## src/rtl/mips_pkg.sv

```systemverilog
// Shared encodings for the multi-cycle MIPS core: opcodes, functs,
// ALU operations and FSM states.
package mips_pkg;

    localparam logic [5:0] OP_RTYPE = 6'b000000;
    localparam logic [5:0] OP_LW    = 6'b100011;
    localparam logic [5:0] OP_SW    = 6'b101011;
    localparam logic [5:0] OP_BEQ   = 6'b000100;
    localparam logic [5:0] OP_ADDI  = 6'b001000;
    localparam logic [5:0] OP_J     = 6'b000010;

    localparam logic [5:0] F_ADD = 6'b100000;
    localparam logic [5:0] F_SUB = 6'b100010;
    localparam logic [5:0] F_AND = 6'b100100;
    localparam logic [5:0] F_OR  = 6'b100101;
    localparam logic [5:0] F_SLT = 6'b101010;

    typedef enum logic [2:0] {
        ALU_ADD,
        ALU_SUB,
        ALU_AND,
        ALU_OR,
        ALU_SLT
    } alu_op_e;

    typedef enum logic [2:0] {
        S_FETCH,
        S_DECODE,
        S_EXEC,
        S_MEM,
        S_WB,
        S_HALT
    } state_e;

endpackage

```

## src/rtl/mips_multicycle_core_regfile.sv

```systemverilog
// 32x32 register file: two combinational reads, one synchronous write,
// register 0 hard-wired to zero.
module mips_regfile (
    input  logic        clk_i,
    input  logic [4:0]  ra1_i,
    input  logic [4:0]  ra2_i,
    output logic [31:0] rd1_o,
    output logic [31:0] rd2_o,
    input  logic        we_i,
    input  logic [4:0]  wa_i,
    input  logic [31:0] wd_i
);

    logic [31:0] regs_q [32];

    always_ff @(posedge clk_i) begin
        if (we_i && (wa_i != 5'd0)) begin
            regs_q[wa_i] <= wd_i;
        end
    end

    assign rd1_o = (ra1_i == 5'd0) ? 32'd0 : regs_q[ra1_i];
    assign rd2_o = (ra2_i == 5'd0) ? 32'd0 : regs_q[ra2_i];

endmodule

```

## src/rtl/mips_multicycle_core.sv

```systemverilog
// Multi-cycle MIPS core sharing one req/ready memory port between
// instruction fetch and load/store.
module mips_multicycle_core
    import mips_pkg::*;
#(
    parameter logic [31:0] RESET_PC   = 32'h0000_0000,
    parameter int          MEM_ADDR_W = 32
) (
    input  logic                  clk,
    input  logic                  reset,
    output logic                  mem_req,
    output logic                  mem_we,
    output logic [MEM_ADDR_W-1:0] mem_addr,
    output logic [31:0]           mem_wdata,
    input  logic [31:0]           mem_rdata,
    input  logic                  mem_ready,
    output logic [31:0]           pc,
    output logic                  retire,
    output logic                  halted
);

    state_e      state_q, state_d;
    logic [31:0] pc_q, pc_d, pc4_q, pc4_d, ir_q, ir_d;
    logic [31:0] a_q, a_d, b_q, b_d, imm_q, imm_d;
    logic [31:0] alu_q, alu_d, mdr_q, mdr_d;

    logic [5:0]  opcode, funct;
    logic [4:0]  rs, rt, rd;
    logic        legal;
    alu_op_e     alu_op;
    logic [31:0] opb, alu_y, rf_rd1, rf_rd2, rf_wd, addr_c;
    logic [4:0]  rf_wa;
    logic        rf_we, req_c, we_c, retire_c;
    logic        unused_ok;

    assign opcode = ir_q[31:26];
    assign rs     = ir_q[25:21];
    assign rt     = ir_q[20:16];
    assign rd     = ir_q[15:11];
    assign funct  = ir_q[5:0];

    always_comb begin
        legal  = 1'b0;
        alu_op = ALU_ADD;
        unique case (opcode)
            OP_RTYPE: begin
                legal = 1'b1;
                unique case (funct)
                    F_ADD:   alu_op = ALU_ADD;
                    F_SUB:   alu_op = ALU_SUB;
                    F_AND:   alu_op = ALU_AND;
                    F_OR:    alu_op = ALU_OR;
                    F_SLT:   alu_op = ALU_SLT;
                    default: legal = 1'b0;
                endcase
            end
            OP_LW, OP_SW, OP_BEQ, OP_ADDI, OP_J: legal = 1'b1;
            default: legal = 1'b0;
        endcase
    end

    assign opb = (opcode == OP_RTYPE) ? b_q : imm_q;

    always_comb begin
        unique case (alu_op)
            ALU_SUB: alu_y = a_q - opb;
            ALU_AND: alu_y = a_q & opb;
            ALU_OR:  alu_y = a_q | opb;
            ALU_SLT: alu_y = {31'd0, $signed(a_q) < $signed(opb)};
            default: alu_y = a_q + opb;
        endcase
    end

    assign rf_wa = (opcode == OP_RTYPE) ? rd : rt;
    assign rf_wd = (opcode == OP_LW) ? mdr_q : alu_q;

    mips_regfile u_rf (
        .clk_i (clk),
        .ra1_i (rs),
        .ra2_i (rt),
        .rd1_o (rf_rd1),
        .rd2_o (rf_rd2),
        .we_i  (rf_we),
        .wa_i  (rf_wa),
        .wd_i  (rf_wd)
    );

    always_comb begin
        state_d  = state_q;
        pc_d     = pc_q;
        pc4_d    = pc4_q;
        ir_d     = ir_q;
        a_d      = a_q;
        b_d      = b_q;
        imm_d    = imm_q;
        alu_d    = alu_q;
        mdr_d    = mdr_q;
        rf_we    = 1'b0;
        req_c    = 1'b0;
        we_c     = 1'b0;
        addr_c   = pc_q;
        retire_c = 1'b0;
        unique case (state_q)
            S_FETCH: begin
                req_c = 1'b1;
                if (mem_ready) begin
                    ir_d    = mem_rdata;
                    pc4_d   = pc_q + 32'd4;
                    state_d = S_DECODE;
                end
            end
            S_DECODE: begin
                a_d     = rf_rd1;
                b_d     = rf_rd2;
                imm_d   = {{16{ir_q[15]}}, ir_q[15:0]};
                state_d = legal ? S_EXEC : S_HALT;
            end
            S_EXEC: begin
                unique case (opcode)
                    OP_RTYPE, OP_ADDI: begin
                        alu_d   = alu_y;
                        state_d = S_WB;
                    end
                    OP_LW, OP_SW: begin
                        alu_d   = alu_y;
                        state_d = S_MEM;
                    end
                    OP_BEQ: begin
                        pc_d     = (a_q == b_q) ? pc4_q + {imm_q[29:0], 2'b00}
                                                : pc4_q;
                        retire_c = 1'b1;
                        state_d  = S_FETCH;
                    end
                    OP_J: begin
                        pc_d     = {pc4_q[31:28], ir_q[25:0], 2'b00};
                        retire_c = 1'b1;
                        state_d  = S_FETCH;
                    end
                    default: state_d = S_HALT;
                endcase
            end
            S_MEM: begin
                req_c  = 1'b1;
                we_c   = (opcode == OP_SW);
                addr_c = alu_q;
                if (mem_ready) begin
                    if (opcode == OP_SW) begin
                        pc_d     = pc4_q;
                        retire_c = 1'b1;
                        state_d  = S_FETCH;
                    end else begin
                        mdr_d   = mem_rdata;
                        state_d = S_WB;
                    end
                end
            end
            S_WB: begin
                rf_we    = 1'b1;
                pc_d     = pc4_q;
                retire_c = 1'b1;
                state_d  = S_FETCH;
            end
            default: state_d = S_HALT;
        endcase
    end

    always_ff @(posedge clk or negedge reset) begin
        if (!reset) begin
            state_q <= S_FETCH;
            pc_q    <= RESET_PC;
            pc4_q   <= '0;
            ir_q    <= '0;
            a_q     <= '0;
            b_q     <= '0;
            imm_q   <= '0;
            alu_q   <= '0;
            mdr_q   <= '0;
        end else begin
            state_q <= state_d;
            pc_q    <= pc_d;
            pc4_q   <= pc4_d;
            ir_q    <= ir_d;
            a_q     <= a_d;
            b_q     <= b_d;
            imm_q   <= imm_d;
            alu_q   <= alu_d;
            mdr_q   <= mdr_d;
        end
    end

    // Reset state is FETCH, so strobes are gated to stay low while held.
    assign mem_req   = reset & req_c;
    assign mem_we    = reset & we_c;
    assign mem_addr  = reset ? addr_c[MEM_ADDR_W-1:0] : '0;
    assign mem_wdata = reset ? b_q : '0;
    assign retire    = reset & retire_c;
    assign halted    = reset & (state_q == S_HALT);
    assign pc        = pc_q;

    assign unused_ok = ^{ir_q[10:6], addr_c};

endmodule

```

## config.mk

```make
export PLATFORM = asap7
export DESIGN_NAME = mips_multicycle_core
export DESIGN_NICKNAME = d
export VERILOG_FILES = /design/src/rtl/mips_pkg.sv /design/src/rtl/mips_multicycle_core_regfile.sv /design/src/rtl/mips_multicycle_core.sv
export SDC_FILE = /design/constraint.sdc
export NUM_CORES = 2
export LEC_CHECK = 0
export ABC_CLOCK_PERIOD_IN_PS = 830
export BUFFER_PORTS_ARGS = -buffer_cell BUFx2_ASAP7_75t_R
export CAP_MARGIN = 15
export CORE_UTILIZATION = 45
export CORNER = TC
export CTS_CLUSTER_DIAMETER = 25
export DETAILED_ROUTE_END_ITERATION = 8
export SETUP_SLACK_MARGIN = 2.0
export SLEW_MARGIN = 20
export SYNTH_ARGS = -nofsm -noshare
export SYNTH_HDL_FRONTEND = slang
export SYNTH_SLANG_ARGS = --single-unit
```

## constraint.sdc

```tcl
# times in ps, capacitances in fF
create_clock -name clk -period 830 [get_ports clk]
set_input_delay 166 -clock clk [delete_from_list [all_inputs] [get_ports clk]]
set_output_delay 166 -clock clk [all_outputs]
set_load 2 [all_outputs]
```

## asap7_excerpts/config.mk

```make
# Some lines of asap7/config.mk
# A value set with ?= is a default, which the design's own settings replace.
export DONT_USE_CELLS          = *x1p*_ASAP7* *xp*_ASAP7*
export DONT_USE_CELLS          += SDF* ICG*
export IO_PLACER_H             ?= M4
export IO_PLACER_V             ?= M5
export PLACE_DENSITY ?= 0.60
export MIN_ROUTING_LAYER       ?= M2
export MIN_CLK_ROUTING_LAYER   ?= M4
export MAX_ROUTING_LAYER       ?= M7
```

## asap7_excerpts/tech.lef

```lef
# Some lines of asap7/lef/asap7_tech_1x_201209.lef
LAYER M2
  TYPE ROUTING ;
  DIRECTION HORIZONTAL ;
  WIDTH 0.018 ;
  PITCH 0.045 0.036 ;
END M2
LAYER M3
  TYPE ROUTING ;
  DIRECTION VERTICAL ;
  PITCH 0.036 ;
  WIDTH 0.018 ;
END M3
LAYER M4
  TYPE ROUTING ;
  DIRECTION HORIZONTAL ;
  PITCH 0.048 ;
  WIDTH 0.024 ;
END M4
LAYER M5
  TYPE ROUTING ;
  DIRECTION VERTICAL ;
  PITCH 0.048 ;
  WIDTH 0.024 ;
END M5
LAYER M6
  TYPE ROUTING ;
  DIRECTION HORIZONTAL ;
  PITCH 0.064 ;
  WIDTH 0.032 ;
END M6
LAYER M7
  TYPE ROUTING ;
  DIRECTION VERTICAL ;
  PITCH 0.064 ;
  WIDTH 0.032 ;
  TYPE ROUTING ;
  DIRECTION VERTICAL ;
END M7
# Some lines of asap7/lef/asap7sc7p5t_28_R_1x_220121a.lef
SITE asap7sc7p5t
  CLASS CORE ;
  SIZE 0.054 BY 0.270 ;
END asap7sc7p5t
```

## asap7_excerpts/setRC.tcl

```tcl
# Some lines of asap7/setRC.tcl
# Resistance in kohm and capacitance in fF, per um of wire. Final timing uses extracted values instead.
set_layer_rc -layer M2 -resistance 4.62311E-02 -capacitance 1.84542E-01
set_layer_rc -layer M3 -resistance 3.63251E-02 -capacitance 1.53955E-01
set_layer_rc -layer M4 -resistance 2.03083E-02 -capacitance 1.89434E-01
set_layer_rc -layer M5 -resistance 1.93005E-02 -capacitance 1.71593E-01
set_layer_rc -layer M6 -resistance 1.18619E-02 -capacitance 1.76146E-01
set_layer_rc -layer M7 -resistance 1.25311E-02 -capacitance 1.47030E-01
set_wire_rc -signal -resistance 3.23151E-02 -capacitance 1.73323E-01
set_wire_rc -clock -resistance 5.13971E-02 -capacitance 1.44549E-01
```

## asap7_excerpts/cells.lib

```liberty
/* Parts of the Liberty data used for synthesis and timing (excerpt, values as in the source).
   Cells: for some kinds of gate, the type with the most instances after synthesis. It also covers
   part of the worst setup path after synthesis. Some of that path's arcs have their delay table, in
   full. Of an arc's conditions, only those that set its delay on the path are kept. Units and
   nominal conditions, the same in each file, are given once. Everything else is left out. */
/* asap7/lib/NLDM/asap7sc7p5t_AO_RVT_TT_nldm_211120.lib.gz */
library (asap7sc7p5t_AO_RVT_TT_nldm_211120) {
  delay_model : table_lookup;
  capacitive_load_unit (1,ff);
  leakage_power_unit : "1pW";
  time_unit : "1ps";
  voltage_unit : "1V";
  nom_temperature : 25;
  nom_voltage : 0.7;
  operating_conditions (PVT_0P7V_25C) {
    process : 1;
    temperature : 25;
    voltage : 0.7;
  }
  lu_table_template (delay_template_7x7_x1) {
    variable_1 : input_net_transition;
    variable_2 : total_output_net_capacitance;
  }
  cell (AO21x1_ASAP7_75t_R) {
    area : 0.08748;
    leakage_power () {
      value : 121.333;
    }
    pin (Y) {
      direction : output;
      function : "(A1 * A2) + (B)";
    }
    pin (A1) {
      direction : input;
      capacitance : 0.556025;
    }
    pin (A2) {
      direction : input;
      capacitance : 0.57002;
    }
    pin (B) {
      direction : input;
      capacitance : 0.570737;
    }
  }
  cell (AOI22x1_ASAP7_75t_R) {
    area : 0.1458;
    pin (Y) {
      direction : output;
      function : "(!A1 * !B1) + (!A1 * !B2) + (!A2 * !B1) + (!A2 * !B2)";
      timing () {
        related_pin : "B1";
        timing_sense : negative_unate;
        timing_type : combinational;
        when : "(!A1 * A2 * B2)";
        cell_rise (delay_template_7x7_x1) {
          index_1 ("5, 10, 20, 40, 80, 160, 320");
          index_2 ("0.72, 1.44, 2.88, 5.76, 11.52, 23.04, 46.08");
          values ( \
            "12.5369, 15.367, 20.9742, 32.1341, 54.4161, 98.921, 187.872", \
            "13.9653, 16.807, 22.4304, 33.6163, 55.8895, 100.389, 189.344", \
            "16.6124, 19.5234, 25.144, 36.3666, 58.6701, 103.122, 192.072", \
            "20.7776, 24.1448, 30.409, 41.6455, 64.0026, 108.611, 197.509", \
            "26.5023, 30.847, 38.2892, 51.5829, 74.8938, 119.463, 208.368", \
            "34.5226, 40.1649, 49.9238, 66.4103, 93.8982, 141.114, 230.361", \
            "46.2066, 53.2686, 66.1141, 87.4171, 121.917, 178.42, 273.676" \
          );
        }
      }
    }
    pin (A1) {
      direction : input;
      capacitance : 1.07125;
    }
    pin (A2) {
      direction : input;
      capacitance : 1.20547;
    }
    pin (B1) {
      direction : input;
      capacitance : 0.977455;
    }
    pin (B2) {
      direction : input;
      capacitance : 1.12135;
    }
  }
}
/* asap7/lib/NLDM/asap7sc7p5t_INVBUF_RVT_TT_nldm_220122.lib.gz */
library (asap7sc7p5t_INVBUF_RVT_TT_nldm_211120) {
  lu_table_template (delay_template_7x7_x1) {
    variable_1 : input_net_transition;
    variable_2 : total_output_net_capacitance;
  }
  cell (BUFx2_ASAP7_75t_R) {
    area : 0.0729;
    pin (Y) {
      direction : output;
      function : "A";
      timing () {
        related_pin : "A";
        timing_sense : positive_unate;
        timing_type : combinational;
        cell_rise (delay_template_7x7_x1) {
          index_1 ("5, 10, 20, 40, 80, 160, 320");
          index_2 ("1.44, 2.88, 5.76, 11.52, 23.04, 46.08, 92.16");
          values ( \
            "17.1391, 20.4947, 26.5415, 38.1179, 60.9729, 106.576, 197.685", \
            "18.9382, 22.2233, 28.3809, 39.8884, 62.7182, 108.327, 199.436", \
            "22.2077, 25.515, 31.5351, 43.0399, 65.9169, 111.526, 202.637", \
            "27.6291, 31.04, 37.1229, 48.6769, 71.4952, 117.088, 208.215", \
            "34.9755, 38.488, 44.615, 56.2311, 79.1033, 124.755, 215.846", \
            "44.65, 48.4698, 54.6971, 66.3408, 89.2373, 135.164, 226.117", \
            "56.8816, 61.3067, 67.9985, 79.7046, 102.412, 148.057, 239.265" \
          );
        }
      }
    }
    pin (A) {
      direction : input;
      capacitance : 0.534279;
    }
  }
}
/* asap7/lib/NLDM/asap7sc7p5t_OA_RVT_TT_nldm_211120.lib.gz */
library (asap7sc7p5t_OA_RVT_TT_nldm_211120) {
  cell (OA211x2_ASAP7_75t_R) {
    area : 0.11664;
    leakage_power () {
      value : 158.446;
    }
    pin (Y) {
      direction : output;
      function : "(A1 * B * C) + (A2 * B * C)";
    }
    pin (A1) {
      direction : input;
      capacitance : 0.488092;
    }
    pin (A2) {
      direction : input;
      capacitance : 0.516908;
    }
    pin (B) {
      direction : input;
      capacitance : 0.393812;
    }
    pin (C) {
      direction : input;
      capacitance : 0.404454;
    }
  }
}
/* asap7/lib/NLDM/asap7sc7p5t_SIMPLE_RVT_TT_nldm_211120.lib.gz */
library (asap7sc7p5t_SIMPLE_RVT_TT_nldm_211120) {
  lu_table_template (delay_template_7x7_x1) {
    variable_1 : input_net_transition;
    variable_2 : total_output_net_capacitance;
  }
  cell (AND5x1_ASAP7_75t_R) {
    area : 0.11664;
    pin (Y) {
      direction : output;
      function : "(A * B * C * D * E)";
      timing () {
        related_pin : "E";
        timing_sense : positive_unate;
        timing_type : combinational;
        cell_rise (delay_template_7x7_x1) {
          index_1 ("5, 10, 20, 40, 80, 160, 320");
          index_2 ("5.76, 11.52, 23.04, 46.08, 92.16, 184.32, 368.64");
          values ( \
            "60.6385, 84.1885, 129.857, 220.712, 402.285, 765.358, 1491.16", \
            "61.6169, 85.1596, 130.832, 221.673, 403.258, 766.331, 1492.13", \
            "63.2084, 86.7433, 132.407, 223.264, 404.848, 767.922, 1493.72", \
            "65.7611, 89.3145, 134.986, 225.854, 407.423, 770.498, 1496.3", \
            "69.8445, 93.4479, 139.169, 230.035, 411.609, 774.541, 1500.48", \
            "75.2529, 99.0913, 145.077, 236.026, 417.502, 780.467, 1506.36", \
            "82.703, 106.835, 152.879, 243.945, 425.784, 788.803, 1514.52" \
          );
        }
      }
    }
    pin (A) {
      direction : input;
      capacitance : 0.515454;
    }
    pin (B) {
      direction : input;
      capacitance : 0.467662;
    }
    pin (C) {
      direction : input;
      capacitance : 0.466734;
    }
    pin (D) {
      direction : input;
      capacitance : 0.468173;
    }
    pin (E) {
      direction : input;
      capacitance : 0.505024;
    }
  }
  cell (NOR2x1_ASAP7_75t_R) {
    area : 0.08748;
    leakage_power () {
      value : 82.0628;
    }
    pin (Y) {
      direction : output;
      function : "(!A * !B)";
    }
    pin (A) {
      direction : input;
      capacitance : 1.00136;
    }
    pin (B) {
      direction : input;
      capacitance : 1.01718;
    }
  }
}
```

# Use of the excerpt's cells after synthesis
# synth_cell_usage
lib_cell,count,total_area_um2
AO21x1,1542,134.894
NOR2x1,1183,103.489
OA211x2,1005,117.223
BUFx2,946,68.963
AOI22x1,21,3.062
AND5x1,12,1.400
types not in the excerpt (36),4816,706.751
all cells,9525,1135.782

# Slew, load and delay along the worst setup path after synthesis
# No wires, ideal clock.
# synth_path_start
path_type,flip-flop to flip-flop
launch_clk_at_ps,0.0
# synth_arcs
lib_cell,arc,edge_in_out,input_transition_ps,load_fF,cell_delay_ps,t_out_ps
DFFASRHQNx1,CLK->QN,rise->rise,0.0,4.61,71.7,71.7
AND4x1,D->Y,rise->rise,53.7,1.07,38.0,109.8
BUFx2,A->Y,rise->rise,18.4,5.43,30.4,140.1
BUFx2,A->Y,rise->rise,27.6,7.71,37.5,177.7
NAND2x1,B->Y,rise->fall,37.5,4.28,27.1,204.8
BUFx2,A->Y,fall->fall,34.8,7.32,39.6,244.4
BUFx2,A->Y,fall->fall,29.1,7.33,37.7,282.1
BUFx2,A->Y,fall->fall,29.1,6.54,36.4,318.5
AND3x1,C->Y,fall->fall,26.5,1.13,23.8,342.3
AOI21x1,B->Y,fall->rise,11.3,2.00,17.3,359.6
FAx1,B->CON,rise->fall,25.6,2.32,31.7,391.3
NAND3x1,A->Y,fall->rise,46.2,1.47,25.6,416.9
AND5x1,E->Y,rise->rise,30.1,1.67,47.8,464.7
AO211x2,B->Y,rise->rise,24.9,3.00,33.4,498.1
AO221x1,B1->Y,rise->rise,19.9,2.52,36.2,534.3
AO21x1,A1->Y,rise->rise,28.6,3.12,31.7,566.1
AO21x1,A1->Y,rise->rise,31.3,0.97,23.0,589.1
XOR2x2,B->Y,rise->fall,13.5,0.58,26.7,615.8
OA21x2,A2->Y,fall->fall,9.1,0.98,23.7,639.5
AOI22x1,B1->Y,fall->rise,10.1,0.56,13.4,652.9
# synth_capture
arrival_time_ps,652.9
t_required_ps,802.4
setup_slack_ps,149.5

==> metrics.md <==
| Metric | Value |
|---|---|
| Status | completed |
| Clk network pwr share | approximately an eighth |
| Initial drt markers | 2714 |
| Crit Path Class | reg2reg |
| Final setup fails | 0 |
| CP Cell Sequence | AND2x2 > NAND2x1 > BUFx3 > AOI21x1 > MAJx2 > NAND2x1 > OAI21x1 > OA211x2 > OA21x2 > OR5x1 > OA211x2 > FAx1 > AO221x1 > AO21x1 > OR5x1 > OA21x2 |
| Routed wire per std cell | around 3.6 microns |
| Pint | 7640 uW |
| CP max stage cell | DFFASRHQNx1 |
| Worst hold slack | 56.7 ps |
| Clk pin slew, worst setup/hold paths | 17 ps |
| Final Max Tran Viols | 0 |
| Die ar. | 2730 sq um |
| Switching Share | 40.6% |
| Reg2reg end | alu_q[31] |
| Routed Antenna Nets | 0 |
| Final Core Density | 46.8% |
| Vias after detailed routing | roughly 90000 |
| Yosys Warn Count | 2 |
| Post-route worst setup slack | 71.1 ps |
| Die height | 52.2 microns |
| GRT Total Usage | 15.1% |
| Hold Crit Endpoint | pc[0] |
| Pre-Repair DR Iteration Count | 5 |
| Max clock buf depth | 3 |
| Pleak | approximately 0.96 uW |
| Tcrit/Tclk final | 91.4% |
| Cell taking the most area after synthesis | DFFHQNx1 |
| Busiest grt layer | M2 |
| Share of layout cells above drive strength 1 | 23.1% |
| Root Buffer Master | BUFx16f |
| Row cnt | 185 |
| CTS resizes | 0 |
| Seq/Total Area, Yosys | between 30 and 40% |
| Hold Path Depth | 1 |
| WP data arrival | 848 ps |
| Synth cell types | 42 |
| CTS tree | built |
| Top cell type's share of synthesized area | 25.5% |
| Reg power frac | 30.4% |
| Rel. slew slack | 0.00351% |
| Final hold violations | 0 |
| M4 GRT Util | 4.31% |
| R2r setup slk | 71 ps |
| TritonCTS Sinks | 1235 |
| Top cells by area, synth | DFFHQNx1, AO21x1, OA211x2 |
| Worst slack, placed | 92.7 ps |
| Grt M2 use | a little over a third |
| Hold buffer count at cts | 0 |
| Cells after Synth | 9525 |
| Combinational Power Share | 56.4% |
| Setup crit end kind | flop |
| GPL Wtd Cong | 0.651 |
| Core ar. | 2510 sq um |
| Crit path required time | 919 ps |
| Top cells by count, synth | AO21x1, NOR2x1, OA211x2 |
| Main synth FF type | DFFHQNx1 |
| CP peak stage delay | 96 ps |
| Unrepaired setup endpoints after global routing | false |
| Design area | 1170 sq um |
| Initial Util | between 40% and 50% |
| Worst-Skew Late Latency | 103 ps |
| Layout Skew | 12.8 ps |
| Diodes inserted | 0 |
| Global Route M3 Usage | 31.1% |
| Maxcap violations | 0 |
| PwrDens | around 11000 nW/um^2 |
| Min-delay src | pc[0] |
| Area Overhead vs Synth | 3.24% |
| Final min period | 759 ps |
| Least-Margin Pin Slew | 320 ps |
| Crit Path Max Fanout | 22 |
| Total CTS buffers | 73 |
| F_max | approximately 1.3 GHz |
| Largest net degree at the start of global routing | 138 |
| I/O pins | 135 |
| Vias per cell | between 9 and 10 |
| Flops & latches, synth | ~1200 |
| Worst min-delay path class | reg2reg |
| First-pass GRT wire length | 49700 microns |
| R2R cell count | 16 |
| Post-CTS Setup Bufs | 0 |
| Switch Pwr | 5230 uW |
| Peak supply drop | 4350 uV |
| Vias in the first global route | 74900 |
| H-tree Lvls | 3 |
| Most frequent cell after synthesis | AO21x1 |
| Port-buffer cells | ~130 |
| Mapped Area | approximately 1100 sq um |
| Drt drc | 0 |
| Detailed placer's ending HPWL | 22700 microns |
| Synth Area per Inst | 0.119 sq um |
| Final setup TNS | 0 ps |
| Placed inst area | 1130 sq um |
| CP Launch Type | flop |
| Total gr overflow | 0 |
| Critical R2R Launch | ir_q[30] |
| DIE WIDTH | about 52 microns |
| Nets@finish | 9292 |
| Final wirelength | around 36000 microns |
| Synth async-reset ratio | between 10% and 20% |
per-stage QoR:
| step | std cells | power [uW] |
|---|---|---|
| 2_1_floorplan | 9767 | 10100 |
| 3_3_place_gp | 9718 | 11000 |
| 3_5_place_dp | 9724 | 11000 |
| 4_1_cts | 9853 | 12700 |
| 5_1_grt | 9864 | 13200 |
| 6_report | 9864 | 12900 |
sequential cells by signal, indices dropped and copies added (netlist names):
name	cells
u_rf.regs_q	992
a_q	32
alu_q	32
b_q	32
ir_q	32
mdr_q	32
pc4_q	32
pc	32
imm_q	16
state_q	3
power groups by stage:
stage                     Clock (uW)  Combinational (uW)  Sequential, uW
after floorplan                    0                6310            3760
after global placement             0                7040            3960
after detailed placement           0                7080            3960
after CTS                       1700                7100            3910
after global routing            1750                7480            3960
final                           1700                7250            3920
layout make-up:
cell class | instances | area [sq um]
fillers | 12600 | 1330
multi-input cells | 6679 | 656
flip-flops and latches | 1235 | 381
repair buffers | 359 | 38.5
clock buffers | 109 | 37.7
inverters | 662 | 29.3
well taps | 557 | 16.2
tie cells | 243 | 10.6
clock inverters | 20 | 2.67
metal layers:
layer | up-vias | part of all wire, % | routed length [microns]
M1 | 32000 | - | -
M2 | 51100 | 36 | 13100
M3 | 7042 | 48 | 17300
M4 | 608 | 13 | 4610
M5 | 10 | 2.5 | 894
M6 | 6 | 0.0028 | 1
M7 | - | 0.050 | 18
kinds of logic (layout without fill, tap and decap cells):
kind of cell / after synthesis / in the layout / share of synthesized area [%]
fa+ha+maj: 66 / 66 / 0.788
flops: 1235 / 1235 / 33.6
simple gates: 3341 / 3341 / 26.1
xor+xnor: 114 / 114 / 1.61
buf+inv: 1610 / 1150 / 8.64
compound gates: 3158 / 3158 / 29.2
other cells: 1 / 243 / 0.00385
worst max path at each step:
stage	start	end	slack, ps	depth (start not counted)
global placement	ir_q[30]	alu_q[31]	99	16
finish	ir_q[30]	alu_q[31]	71	16
floorplan	ir_q[28]	alu_q[30]	150	19
detailed placement	ir_q[30]	alu_q[31]	93	16
CTS	ir_q[30]	alu_q[31]	85	16
global route	ir_q[30]	alu_q[31]	56	16
cells in the final DEF (no fill, tap or decap), drive strengths merged, types with 9 or more instances in the layout:
master,instances
AO31,9
NOR2,1183
OR2,57
OAI22,59
OAI21,74
OA211,1005
MAJ,62
AND2,195
AO21,1542
DFFHQN,992
OR5,28
OA21,153
AO221,42
AND4,95
OA22,29
BUF,468
AO22,9
AND3,203
XNOR2,63
AO32,49
INV,678
DFFASRHQN,243
AND5,12
AOI211,31
OR4,51
AOI221,13
AOI21,95
NOR3,10
AOI22,21
NAND2,987
OR3,512
TIEHI,243
XOR2,51
worst max-delay path, delay by kind of cell, from the launching register on:
| kind | cells | cell delay (ps) |
|---|---|---|
| AOI/OAI and AO/OA | 8 | 243 |
| DFF | 1 | 96 |
| and+or+nand+nor | 5 | 251 |
| buffers and inverters | 1 | 60 |
| adders and majority gates | 2 | 85 |
Note: power is estimated with default switching activity, not from simulation.
